--- config.mk ---
export PLATFORM = asap7
export DESIGN_NAME = adquisicion_temp
export DESIGN_NICKNAME = d
export VERILOG_FILES = /design/src/rtl/adq_pkg.sv /design/src/rtl/adq_gen_sclk.sv /design/src/rtl/adquisicion_temp.sv
export SDC_FILE = /design/constraint.sdc
export NUM_CORES = 1
export LEC_CHECK = 0
export BUFFER_PORTS_ARGS = -buffer_cell BUFx2_ASAP7_75t_R
export CAP_MARGIN = 10
export CORE_ASPECT_RATIO = 1.4
export CORE_UTILIZATION = 55
export CORNER = WC
export CTS_BUF_LIST = BUFx4_ASAP7_75t_R BUFx8_ASAP7_75t_R
export CTS_CLUSTER_DIAMETER = 30
export DETAILED_ROUTE_END_ITERATION = 12
export GPL_ROUTABILITY_DRIVEN = 0
export HOLD_SLACK_MARGIN = 3.0
export PLACE_DENSITY = 0.88
export SYNTH_ARGS = -nofsm -noshare
export SYNTH_HDL_FRONTEND = slang
export SYNTH_SLANG_ARGS = --single-unit
--- constraint.sdc ---
# times in ps, capacitances in fF
create_clock -name clk -period 445 [get_ports clk]
set_input_delay 0 -clock clk [delete_from_list [all_inputs] [get_ports clk]]
set_output_delay 0 -clock clk [all_outputs]
set_load 1 [all_outputs]
--- src/rtl/adq_pkg.sv ---
// Shared types and constants for the temperature acquisition block:
// FSM states, sensor frame layout and the accept/reject rule.
package adq_pkg;

  typedef enum logic [2:0] {
    REPOSO,
    ESPERA,
    SELECCION,
    DESPLAZA,
    CIERRE
  } estado_t;

  // Frame layout: [15:14] sync, [13:3] temperature, [2:1] reserved, [0] parity
  localparam int FRAME_W = 16;
  localparam int SYNC_HI = 15;
  localparam int SYNC_LO = 14;
  localparam int TEMP_HI = 13;
  localparam int TEMP_LO = 3;
  localparam int PAR_BIT = 0;
  localparam int TEMP_W  = TEMP_HI - TEMP_LO + 1;

  localparam logic [1:0] SYNC = 2'b10;

  // 1250 does not fit in 11 signed bits, so the upper bound is carried with
  // one extra bit; on an 11-bit field it can never reject anything.
  localparam logic signed [TEMP_W-1:0] TEMP_MIN = -11'sd400;
  localparam logic signed [TEMP_W:0]   TEMP_MAX = 12'sd1250;

  function automatic logic [TEMP_W-1:0] frame_temp(input logic [FRAME_W-1:0] f);
    return f[TEMP_HI:TEMP_LO];
  endfunction

  // Sync, even parity over [15:1] and temperature range must all hold.
  function automatic logic frame_ok(input logic [FRAME_W-1:0] f);
    logic signed [TEMP_W:0] t;
    logic signed [TEMP_W:0] tmin;
    logic                   par;
    t    = $signed({f[TEMP_HI], f[TEMP_HI:TEMP_LO]});
    tmin = $signed({TEMP_MIN[TEMP_W-1], TEMP_MIN});
    par  = ^f[SYNC_HI:PAR_BIT+1];
    return (f[SYNC_HI:SYNC_LO] == SYNC) && (par == f[PAR_BIT]) &&
           (t >= tmin) && (t <= TEMP_MAX);
  endfunction

  // Sign-extend a temperature to the width of a 4-tap sum.
  function automatic logic signed [TEMP_W+1:0] sx(input logic [TEMP_W-1:0] v);
    return $signed({{2{v[TEMP_W-1]}}, v});
  endfunction

endpackage

--- src/rtl/adq_gen_sclk.sv ---
// Serial clock generator: low half first, DIV_SCLK clk cycles per half,
// with single-cycle strobes flagging the clk edge where sclk rises/falls.
module adq_gen_sclk #(
  parameter int DIV_SCLK = 4
) (
  input  logic clk,
  input  logic rst,
  input  logic en,
  output logic sclk_o,
  output logic sube_o,
  output logic baja_o
);

  localparam int CW = (DIV_SCLK > 2) ? $clog2(DIV_SCLK) : 1;
  localparam logic [CW-1:0] CNT_LAST = CW'(DIV_SCLK - 1);

  logic [CW-1:0] cnt_q, cnt_d;
  logic          sclk_q, sclk_d;
  logic          ultimo;

  assign ultimo = (cnt_q == CNT_LAST);
  assign sclk_o = sclk_q;
  assign sube_o = en && ultimo && !sclk_q;
  assign baja_o = en && ultimo && sclk_q;

  // Half-period count; held at zero (sclk low) whenever not shifting
  always_comb begin
    cnt_d  = cnt_q;
    sclk_d = sclk_q;
    if (!en) begin
      cnt_d  = '0;
      sclk_d = 1'b0;
    end else if (ultimo) begin
      cnt_d  = '0;
      sclk_d = !sclk_q;
    end else begin
      cnt_d  = cnt_q + 1'b1;
    end
  end

  // Counter and sclk level registers
  always_ff @(posedge clk) begin
    if (rst) begin
      cnt_q  <= '0;
      sclk_q <= 1'b0;
    end else begin
      cnt_q  <= cnt_d;
      sclk_q <= sclk_d;
    end
  end

endmodule

--- src/rtl/adquisicion_temp.sv ---
// Periodic SPI-mode-0 read of a digital temperature sensor. Each frame is
// checked (sync, parity, range) and either published on temp_salida with a
// temp_valida pulse or dropped with an error_trama pulse.
// Optional build macro ADQ_PROMEDIO_EN: temp_salida becomes a 4-sample
// moving average of accepted samples instead of the latest raw sample.
module adquisicion_temp
  import adq_pkg::*;
#(
  parameter int DIV_SCLK        = 4,
  parameter int PERIODO_MUESTRA = 1000
) (
  input  logic                     clk,
  input  logic                     rst,
  input  logic                     habilitar,
  input  logic                     miso_i,
  output logic                     sclk_o,
  output logic                     cs_n_o,
  output logic signed [TEMP_W-1:0] temp_salida,
  output logic                     temp_valida,
  output logic                     error_trama
);

  if (DIV_SCLK < 2) begin : g_chk_div
    $error("DIV_SCLK must be at least 2");
  end
  if (PERIODO_MUESTRA < 33 * DIV_SCLK + 4) begin : g_chk_per
    $error("PERIODO_MUESTRA too short for a full frame");
  end

  localparam int TW = $clog2(PERIODO_MUESTRA);
  localparam logic [TW-1:0] PER_LAST = TW'(PERIODO_MUESTRA - 1);
  localparam logic [TW-1:0] SEL_LAST = TW'(DIV_SCLK - 1);

  estado_t               estado_q, estado_d;
  logic [TW-1:0]         timer_q, timer_d;
  logic [3:0]            bit_q, bit_d;
  logic [FRAME_W-1:0]    shift_q, shift_d;
  logic                  cs_n_q, cs_n_d;
  logic [TEMP_W-1:0]     temp_q, temp_d;
  logic                  valida_q, valida_d;
  logic                  error_q, error_d;

  logic                  sube, baja;
  logic                  acepta;
  logic [TEMP_W-1:0]     muestra;
  logic [TEMP_W-1:0]     salida;

  adq_gen_sclk #(.DIV_SCLK(DIV_SCLK)) u_sclk (
    .clk    (clk),
    .rst    (rst),
    .en     (estado_q == DESPLAZA),
    .sclk_o (sclk_o),
    .sube_o (sube),
    .baja_o (baja)
  );

  assign muestra     = frame_temp(shift_q);
  assign acepta      = (estado_q == CIERRE) && frame_ok(shift_q);
  assign cs_n_o      = cs_n_q;
  assign temp_salida = temp_q;
  assign temp_valida = valida_q;
  assign error_trama = error_q;

  // Next-state logic; a frame in flight always runs to CIERRE
  always_comb begin
    estado_d = estado_q;
    case (estado_q)
      REPOSO:    if (habilitar) estado_d = SELECCION;
      ESPERA: begin
        if (!habilitar)             estado_d = REPOSO;
        else if (timer_q == PER_LAST) estado_d = SELECCION;
      end
      SELECCION: if (timer_q == SEL_LAST) estado_d = DESPLAZA;
      DESPLAZA:  if (baja && (bit_q == 4'd15)) estado_d = CIERRE;
      CIERRE:    estado_d = habilitar ? ESPERA : REPOSO;
      default:   estado_d = REPOSO;
    endcase
  end

  // Period timer: zero on the first SELECCION cycle, saturates at the period
  always_comb begin
    timer_d = timer_q;
    if ((estado_d == SELECCION) && (estado_q != SELECCION))
      timer_d = '0;
    else if (timer_q != PER_LAST)
      timer_d = timer_q + 1'b1;
  end

  // Shift in miso on sclk rises, count completed sclk periods on falls
  always_comb begin
    shift_d = shift_q;
    bit_d   = bit_q;
    if (estado_q == SELECCION) begin
      bit_d = '0;
    end else if (estado_q == DESPLAZA) begin
      if (sube) shift_d = {shift_q[FRAME_W-2:0], miso_i};
      if (baja) bit_d   = bit_q + 1'b1;
    end
  end

`ifdef ADQ_PROMEDIO_EN
  logic [2:0][TEMP_W-1:0]  tap_q, tap_d;
  logic                    lleno_q, lleno_d;
  logic signed [TEMP_W+1:0] suma;

  // Window = new sample plus the three previous accepted ones; the first
  // accepted sample after reset fills every tap. Floor divide by 4.
  always_comb begin
    tap_d   = tap_q;
    lleno_d = lleno_q;
    if (lleno_q)
      suma = sx(muestra) + sx(tap_q[0]) + sx(tap_q[1]) + sx(tap_q[2]);
    else
      suma = $signed({muestra, 2'b00});
    if (acepta) begin
      tap_d   = lleno_q ? {tap_q[1], tap_q[0], muestra} : {3{muestra}};
      lleno_d = 1'b1;
    end
    salida = suma[TEMP_W+1:2];
  end

  // Averaging window registers
  always_ff @(posedge clk) begin
    if (rst) begin
      tap_q   <= '0;
      lleno_q <= 1'b0;
    end else begin
      tap_q   <= tap_d;
      lleno_q <= lleno_d;
    end
  end
`else
  assign salida = muestra;
`endif

  // Registered outputs: chip select follows the next state, result pulses
  // land the cycle after CIERRE
  always_comb begin
    cs_n_d   = !((estado_d == SELECCION) || (estado_d == DESPLAZA));
    temp_d   = temp_q;
    valida_d = 1'b0;
    error_d  = 1'b0;
    if (estado_q == CIERRE) begin
      if (acepta) begin
        valida_d = 1'b1;
        temp_d   = salida;
      end else begin
        error_d  = 1'b1;
      end
    end
  end

  // State, datapath and output registers
  always_ff @(posedge clk) begin
    if (rst) begin
      estado_q <= REPOSO;
      timer_q  <= '0;
      bit_q    <= '0;
      shift_q  <= '0;
      cs_n_q   <= 1'b1;
      temp_q   <= '0;
      valida_q <= 1'b0;
      error_q  <= 1'b0;
    end else begin
      estado_q <= estado_d;
      timer_q  <= timer_d;
      bit_q    <= bit_d;
      shift_q  <= shift_d;
      cs_n_q   <= cs_n_d;
      temp_q   <= temp_d;
      valida_q <= valida_d;
      error_q  <= error_d;
    end
  end

endmodule

==> flow_summary.yaml, run 1 <==
layout:
  final_nets: 303
  stdcell_count: 368
  layout_commonest_cell: "BUFx2"
  ff_latch_area_um2: 14.58
  layout_common_cells: "BUFx2, DFFHQNx1, INVx1"
  drive_gt1_frac: 0.4033
  multi_input_comb_area_um2: 15.95
  syn2layout_area_growth_pct: 12.43
  fillCellCount: 314
  fin_util: 0.6392
  diodes: 0
power:
  pwr-share-seq: 0.637
  power_frac_comb: 0.042
  p_int_uw: 128.4
  ir_worst_vdd_mv: 1.633
  switchingPower_uw: 36.66
  power_per_cell_area_mw_per_mm2: 4215
  power_uw: 165.6
  p_leak_uw: 0.5535
  clock_power_share: 0.321
  swShare: 0.2214
cts:
  cts-root-buf: "BUFx4"
  clk_pin_slew_worst_paths_ps: 41
  clock_sinks: 50
  cts_max_level: 2
  clock_latency_ps: 84
  clock_path_buffers: 2
  numCtsBuffers: 5
  cts_tree: "built"
floorplan:
  die_y_um: 11.43
  ios: 19
  die_area_um2: 99.88
  row_count: 34
  core_area_um2: 61.47
  initial_core_util: 0.5685
  fp.dieW_um: 8.737
drt:
  route.detailed.drc: 0
  wl_um: 531
  ant_nets: 0
  drtIter0Drc: 23
  drt_first_pass_iters: 3
  viasPerCell: 5.891
  routedWlPerCell_um: 1.443
  route.m3.wl_um: 316
  wl_m4_um: 30
  wl_m2_um: 170
  vias: 2168
flow_run:
  drv_cap: 0
timing:
  max-slew-margin-rel: 0.6429
  rsz0062_at_grt: "false"
  finalHoldViolCount: 0
  drv_slew: 0
  worst_pin_slew_ps: 114.3
  post-route-min-period_ps: 433.6
  setup_viol: 0
  fmax_mhz: 2306
  fin_skew_ps: 6.278
  finalCritPeriodShare: 0.9743
  holdWs_ps: 12.52
  final.setup.worst_slack_ps: 11.43
grt:
  grt.overflow.total: 0
  grt_pass1_vias: 2236
  grt_usage: 0.06776
  gr-usage-m2: 0.1172
  grt_pass1_wl_um: 893
  use_m3: 0.1659
  grt_start_max_net_pins: 27
  m4_usage: 0.02052
  top_usage_layer: "M3"
placement:
  port_buffers: 18
  place_ws_ps: -27.48
  place_inst: 348
  dp.final_hpwl_um: 412.2
min_path:
  hold_class: "in -> reg"
synthesis:
  synth_xor_area_frac: 0.08636
  ys_seq_area_frac: 0.4172
  syn_inst: 271
  yosysUniqueCellTypes: 25
  syn_nets: 275
  synthesis.area_um2: 34.95
  yosys.area_share.simple: 0.2290
  postSynthAreaPerCell_um2: 0.1290
  yosysWarningCount: 1
  yosys_register_bits: 50
  synthAdderAreaFrac: 0
  synth_comb_area_leader: "simple AND/OR/NAND/NOR gates"
  synth_compound_area_frac: 0.1393
setup_path:
  cp.arrival_ps: 516
  worstReg2RegEnd: "temp_salida[5]"
  regToRegStartpoint: "shift_q[4]"
  crit_end: "temp_salida[5]"
  crit_fanout: 5
  crit_start: "shift_q[4]"
  rr_worst_depth: 7
  critPathLaunchType: "flop"
  r2r_slack_ps: 11
  path_class: "reg -> reg"
  crit_path_end_kind: "flop"
  crit_required_ps: 528
run_status:
  status: "finished clean"
[state kept, by name (all words and copies together), names as in the netlist]
name	flops
timer_q	10
u_sclk.sclk_o	1
temp_valida	1
temp_salida	11
error_trama	1
cs_n_o	1
u_sclk.cnt_q	2
estado_q	3
bit_q	4
shift_q	16
[layout make-up]
| class | instances | share of cell area |
|---|---|---|
| multi-input combinational | 148 | 0.4059 |
| sequential | 50 | 0.3711 |
| timing repair buffer | 58 | 0.1128 |
| tap | 68 | 0.05046 |
| inverter | 36 | 0.04007 |
| clock buffer | 6 | 0.01558 |
| clock inverter | 2 | 0.004082 |
[Yosys cell counts]
master	count	area share
AO21x1	2	0.0050
OA21x2	6	0.018
DFFHQNx1	50	0.42
AOI211x1	2	0.010
BUFx6f	1	0.0042
AO32x1	1	0.0033
XNOR2x2	5	0.023
NOR3x1	2	0.0092
OA211x2	28	0.093
OR5x1	1	0.0033
XOR2x2	4	0.018
BUFx2	27	0.056
AND2x2	6	0.015
NOR2x1	6	0.015
XNOR2x1	9	0.045
OR2x2	5	0.013
AND4x1	2	0.0058
OR4x1	5	0.015
INVx1	36	0.045
OAI21x1	3	0.010
AND5x1	1	0.0033
AND3x1	18	0.045
NAND2x1	22	0.055
OR3x1	20	0.050
BUFx3	9	0.023
[repair_timing]
action | 4_1_cts | 5_1_grt
endpoints found under the setup margin | 12 | 10
gates resized for setup | 2 | 0
hold endpoints to repair | 10 | 0
pin swaps | 1 | 1
hold buffers | 6 | 0
setup buffers | 4 | 2
[worst min-delay path by stage]
stage | start | cells past startpoint | end
finish | miso_i | 4 | shift_q[0]
global route | miso_i | 4 | shift_q[0]
CTS | miso_i | 4 | shift_q[0]
detailed placement | rst | 2 | temp_salida[10]
global placement | rst | 2 | temp_salida[10]
floorplan | rst | 2 | temp_salida[10]
[per-stage QoR]
stage	area [µm²]	setup TNS, ps
2_1_floorplan	34.98	-48.37
3_3_place_gp	37.41	-174.7
3_5_place_dp	37.41	-285.9
4_1_cts	39.13	0
5_1_grt	39.29	0
6_report	39.29	0
[cells by family after synthesis]
kind of cell	Yosys count
and+or+nand+nor	88
buffers and inverters	73
DFF	50
AOI/OAI and AO/OA	42
xor gates and xnor gates	18
[power groups by stage]
stage	Clock (µW)	Sequential [µW]	Combinational (µW)
2_1_floorplan	0	110	4.68
3_3_place_gp	0	110	6.09
3_5_place_dp	0	110	6.17
4_1_cts	53.8	105	6.93
5_1_grt	56.7	105	7.27
6_report	53.2	105	6.93
[critical path: stages (launching register included)]
cell	delay, ps
DFFHQNx1	103
XNOR2x1	42
XNOR2x2	60
XNOR2x1	35
XNOR2x1	53
BUFx3	44
OR3x1	43
OA211x2	53
[routing by layer]
layer  up-vias  part of all wire
M5           0             0.026
M7           -                 0
M2        1180              0.32
M4          18             0.056
M6           0                 0
M3          58              0.60
M1         912                 -
(Power assumes the default switching activity.)
==> run 2: changes to the inputs <==
--- a/config.mk
+++ b/config.mk
@@ -7,15 +7,17 @@
 export LEC_CHECK = 0
 export BUFFER_PORTS_ARGS = -buffer_cell BUFx2_ASAP7_75t_R
 export CAP_MARGIN = 10
+export CELL_PAD_IN_SITES_DETAIL_PLACEMENT = 1
+export CELL_PAD_IN_SITES_GLOBAL_PLACEMENT = 1
 export CORE_ASPECT_RATIO = 1.4
-export CORE_UTILIZATION = 55
+export CORE_UTILIZATION = 45
 export CORNER = WC
 export CTS_BUF_LIST = BUFx4_ASAP7_75t_R BUFx8_ASAP7_75t_R
 export CTS_CLUSTER_DIAMETER = 30
 export DETAILED_ROUTE_END_ITERATION = 12
 export GPL_ROUTABILITY_DRIVEN = 0
 export HOLD_SLACK_MARGIN = 3.0
-export PLACE_DENSITY = 0.88
+export PLACE_DENSITY = 0.9
 export SYNTH_ARGS = -nofsm -noshare
 export SYNTH_HDL_FRONTEND = slang
 export SYNTH_SLANG_ARGS = --single-unit
==> run 2 against run 1 <==
Total power up 2.4%. Count of clock-buffer cells in the layout stayed put. Critical endpoint is now temp_salida[1]. Wire length grew 16%. Combinational power is 3% higher. Sequential cell count unchanged. Largest cell class unchanged. Sequential share of layout area decreased by 0.46 points. Non-clock buffer count is 2 higher. Hold slack gained 3.7 ps. Critical path depth did not move. Largest power group unchanged. Highest routed layer unchanged. Worst setup slack got worse by 0.64 ps. Clock skew grew 1.3 ps. Global-route usage hardly changed.
==> flow_summary.yaml, run 2 (synthesis gave the netlist of run 1 again) <==
drt:
  drtIter0Drc: 23
  vias: 2241
  wl_um: 616
  route.detailed.drc: 0
  drt_first_pass_iters: 3
  ant_nets: 0
  wl_m4_um: 34
  viasPerCell: 5.929
  routedWlPerCell_um: 1.630
  wl_m2_um: 215
  route.m3.wl_um: 347
timing:
  finalHoldViolCount: 0
  worst_pin_slew_ps: 127.9
  drv_slew: 0
  post-route-min-period_ps: 434.2
  setup_viol: 0
  max-slew-margin-rel: 0.6003
  finalCritPeriodShare: 0.9758
  fin_skew_ps: 7.607
  fin_setup_tns_ps: 0
  final.setup.worst_slack_ps: 10.79
  holdWs_ps: 16.23
  fmax_mhz: 2303
layout:
  layout_common_cells: "BUFx2, DFFHQNx1, INVx1"
  layout_commonest_cell: "BUFx2"
  fillCellCount: 547
  syn2layout_area_growth_pct: 13.85
  top_register: "shift_q"
  drive_gt1_frac: 0.4073
  final_nets: 305
  largest_register_ffs: 16
  diodes: 0
cts:
  clock_sinks: 50
  numCtsBuffers: 5
  cts-root-buf: "BUFx4"
  clock_latency_ps: 85
  cts_tree: "built"
  cts_max_level: 2
  clock_path_buffers: 2
  clk_pin_slew_worst_paths_ps: 44
setup_path:
  path_cells: "XNOR2x1, XNOR2x2, XNOR2x1, XNOR2x1, BUFx3, OR3x1, OA211x2"
  crit_slowest_cell: "DFFHQNx1"
  cp_common_cell: "XNOR2x1"
  path_class: "reg -> reg"
  critPathLaunchType: "flop"
  crit_fanout: 6
  crit_path_end_kind: "flop"
  cp.arrival_ps: 517
  crit_required_ps: 528
  slowest_delay_ps: 106
floorplan:
  die_area_um2: 117.4
  core_area_um2: 75.90
  ios: 19
  initial_core_util: 0.4604
  row_count: 38
  die_y_um: 12.43
  fp.dieW_um: 9.448
power:
  power_per_cell_area_mw_per_mm2: 4264
  ir_worst_vdd_mv: 1.383
  power_uw: 169.7
  p_leak_uw: 0.5615
grt:
  grt.overflow.total: 0
  grt_pass1_wl_um: 1012
  grt_usage: 0.06786
  grt_pass1_vias: 2335
  grt_start_max_net_pins: 27
placement:
  place_ws_ps: 5.138
  dp.final_hpwl_um: 458.4
  port_buffers: 18
run_status:
  status: "finished clean"
flow_run:
  drv_cap: 0
min_path:
  hold_class: "in -> reg"
[run 2: cell types whose count changed in the layout (fill, tap and decap cells not counted), sizes merged]
cell / previous run / this run
BUF: 64 / 66
[run 2: power breakdown]
part           total, µW  switching [µW]  internal, µW
Combinational       7.12            3.69          3.01
Sequential           105           0.508           105
Clock               57.2            33.9          23.3
Total                170            38.1           131
[run 2: worst paths after layout]
path	from	to	slack, ps	depth (start not counted)
worst max-delay path	shift_q[7]	temp_salida[1]	11	7
worst min-delay path	miso_i	shift_q[0]	16	4
worst max register to register	shift_q[7]	temp_salida[1]	11	7
worst min register to register	bit_q[2]	estado_q[2]	101	2
[run 2: repair_timing]
item,CTS,global route
hold buffers,8,0
endpoints found under the setup margin,0,13
setup buffers,0,7
hold endpoints to repair,10,0
resized for setup,0,2
[run 2: area by class of cell]
class                   count  area [µm²]  area share
well taps                  76       2.216     0.05570
multi-input cells         148       15.95      0.4009
clock buffers               6      0.6853     0.01722
inverters                  36       1.575     0.03957
flip-flops and latches     50       14.58      0.3664
repair buffers             60       4.636      0.1165
clock inverters             2      0.1458    0.003664
[run 2: critical path: cells and delay by family (launching register included)]
family | cells | cell delay (ps)
flip-flops | 1 | 105
buffers and inverters | 1 | 44
AND/OR/NAND/NOR | 1 | 45
AO/OA/AOI/OAI | 1 | 53
XOR/XNOR | 4 | 184
[run 2: routing by layer]
metal / track usage / share of wire / up-vias
M1: - / - / 918
M2: 0.1265 / 0.35 / 1227
M4: 0.02011 / 0.055 / 17
M3: 0.1548 / 0.56 / 79
M5: 0.02687 / 0.029 / 0
M6: 0 / 0 / 0
M7: 0 / 0 / -
[run 2: per-stage QoR]
step	cells	cell area [µm²]	util
6_report	378	39.79	0.5242
5_1_grt	378	39.79	0.5242
4_1_cts	370	39.05	0.5144
3_5_place_dp	354	37.63	0.4958
3_3_place_gp	354	37.63	0.4958
2_1_floorplan	271	34.98	-
==> run 3: changes to the inputs <==
--- a/config.mk
+++ b/config.mk
@@ -7,17 +7,16 @@
 export LEC_CHECK = 0
 export BUFFER_PORTS_ARGS = -buffer_cell BUFx2_ASAP7_75t_R
 export CAP_MARGIN = 10
-export CELL_PAD_IN_SITES_DETAIL_PLACEMENT = 1
-export CELL_PAD_IN_SITES_GLOBAL_PLACEMENT = 1
 export CORE_ASPECT_RATIO = 1.4
-export CORE_UTILIZATION = 45
+export CORE_UTILIZATION = 55
 export CORNER = WC
 export CTS_BUF_LIST = BUFx4_ASAP7_75t_R BUFx8_ASAP7_75t_R
 export CTS_CLUSTER_DIAMETER = 30
 export DETAILED_ROUTE_END_ITERATION = 12
 export GPL_ROUTABILITY_DRIVEN = 0
 export HOLD_SLACK_MARGIN = 3.0
-export PLACE_DENSITY = 0.9
+export PLACE_DENSITY = 0.88
+export SETUP_SLACK_MARGIN = 30.0
 export SYNTH_ARGS = -nofsm -noshare
 export SYNTH_HDL_FRONTEND = slang
 export SYNTH_SLANG_ARGS = --single-unit
==> run 3 against run 2 <==
Register-to-register slack gained 6 ps. Largest power group unchanged. Wire length shrank 7.8%. Clock skew shrank 2.1 ps. Hold slack lost 10 ps. Utilization grew 12 points. Largest cell class unchanged. Final area is essentially flat. Global-route usage grew 0.38 points. Sequential cell count is the same. Total power shrank 5.3%.
==> flow_summary.yaml, run 3 (synthesis gave the netlist of run 1 again) <==
setup_path:
  path_cells: "OR3x1, AND3x1, OA21x2, OR4x1, BUFx6f, OR3x1, OA211x2"
  crit_path_end_kind: "flop"
  r2r_slack_ps: 17
  path_class: "reg -> reg"
  cp.arrival_ps: 508
  cp_common_cell: "OR3x1"
  crit_slowest_cell: "DFFHQNx1"
  crit_fanout: 11
  critPathLaunchType: "flop"
  slowest_delay_ps: 101
  crit_required_ps: 525
timing:
  drv_slew: 0
  max-slew-margin-rel: 0.6792
  fin_skew_ps: 5.489
  final.setup.worst_slack_ps: 16.70
  finalCritPeriodShare: 0.9625
  finalHoldViolCount: 0
  rsz0062_at_grt: "true"
  worst_pin_slew_ps: 102.7
  fmax_mhz: 2335
  fin_setup_tns_ps: 0
  post-route-min-period_ps: 428.3
  setup_viol: 0
placement:
  dp.final_hpwl_um: 410.8
  place_inst: 344
  port_buffers: 18
  place_ws_ps: 6.703
layout:
  drive_gt1_frac: 0.4197
  stdcell_count: 373
  largest_register_ffs: 16
  layout_commonest_cell: "BUFx2"
  top_register: "shift_q"
  fin_util: 0.6475
  fillCellCount: 293
  final_nets: 309
  syn2layout_area_growth_pct: 13.89
  diodes: 0
  layout_common_cells: "BUFx2, DFFHQNx1, INVx1"
flow_run:
  drv_cap: 0
drt:
  drtIter0Drc: 34
  viasPerCell: 5.898
  routedWlPerCell_um: 1.523
  wl_um: 568
  route.detailed.drc: 0
  ant_nets: 0
  vias: 2200
  drt_first_pass_iters: 3
cts:
  numCtsBuffers: 5
  clock_path_buffers: 2
  cts_max_level: 2
  cts_tree: "built"
  cts-root-buf: "BUFx4"
  clk_pin_slew_worst_paths_ps: 39
  clock_sinks: 50
  clock_latency_ps: 82
power:
  p_leak_uw: 0.5661
  power_uw: 160.6
  power_per_cell_area_mw_per_mm2: 4035
  ir_worst_vdd_mv: 1.224
min_path:
  hold_class: "in -> reg"
floorplan:
  die_y_um: 11.43
  fp.dieW_um: 8.737
  core_area_um2: 61.47
  initial_core_util: 0.5685
  ios: 19
  die_area_um2: 99.88
  row_count: 34
grt:
  grt_pass1_vias: 2194
  grt_start_max_net_pins: 27
  grt_usage: 0.07170
  grt.overflow.total: 0
  grt_pass1_wl_um: 946
run_status:
  status: "finished clean"
-- run 3: path summary, 6_finish.rpt --
path / startpoint / end / cells past startpoint
setup reg to reg: shift_q[7] / temp_salida[8] / 7
hold reg to reg: bit_q[0] / bit_q[0] / 2
setup / recovery: shift_q[7] / temp_salida[8] / 7
hold / removal: rst / bit_q[1] / 4
-- run 3: layout make-up --
class / instances / area [µm²] / share of cell area
timing repair buffer: 63 / 4.870 / 0.1223
sequential: 50 / 14.58 / 0.3663
clock inverter: 2 / 0.1166 / 0.002930
inverter: 36 / 1.575 / 0.03956
multi-input combinational: 149 / 16.17 / 0.4062
clock buffer: 5 / 0.5103 / 0.01282
tap: 68 / 1.983 / 0.04982
-- run 3: stage by stage --
stage               hold WS (ps)  cell area [µm²]
floorplan                  37.01            35.14
global placement           45.77            37.32
detailed placement         46.47            37.32
CTS                        3.499            39.26
global route               3.514            39.80
finish                     5.787            39.80
-- run 3: worst max-delay path: cells and delay by family (launching register included) --
family | cells | cell delay (ps)
AND/OR/NAND/NOR | 4 | 195
buffers and inverters | 1 | 40
AO/OA/AOI/OAI | 2 | 89
flip-flops | 1 | 101
-- run 3: metal layers --
metal / wire (µm) / share of wire / GRT usage
M7: 0 / 0 / 0
M6: 0 / 0 / 0
M5: 13 / 0.023 / 0.01985
M4: 35 / 0.062 / 0.01970
M3: 338 / 0.60 / 0.1738
M2: 181 / 0.32 / 0.1300
-- run 3: where the power goes --
part           switching, µW  internal [µW]  total [µW]
clock network           30.7           16.9        47.7
logic                   3.94           3.10        7.47
registers              0.476            105         105
total                   35.2            125         161
-- run 3: what timing repair did --
action / in CTS / in global routing
pin swaps: 3 / 6
hold endpoints to repair: 15 / 0
resized for setup: 2 / 2
hold buffers: 4 / 0
setup endpoints to repair: 15 / 27
gates cloned: 1 / 0
setup buffers: 10 / 7
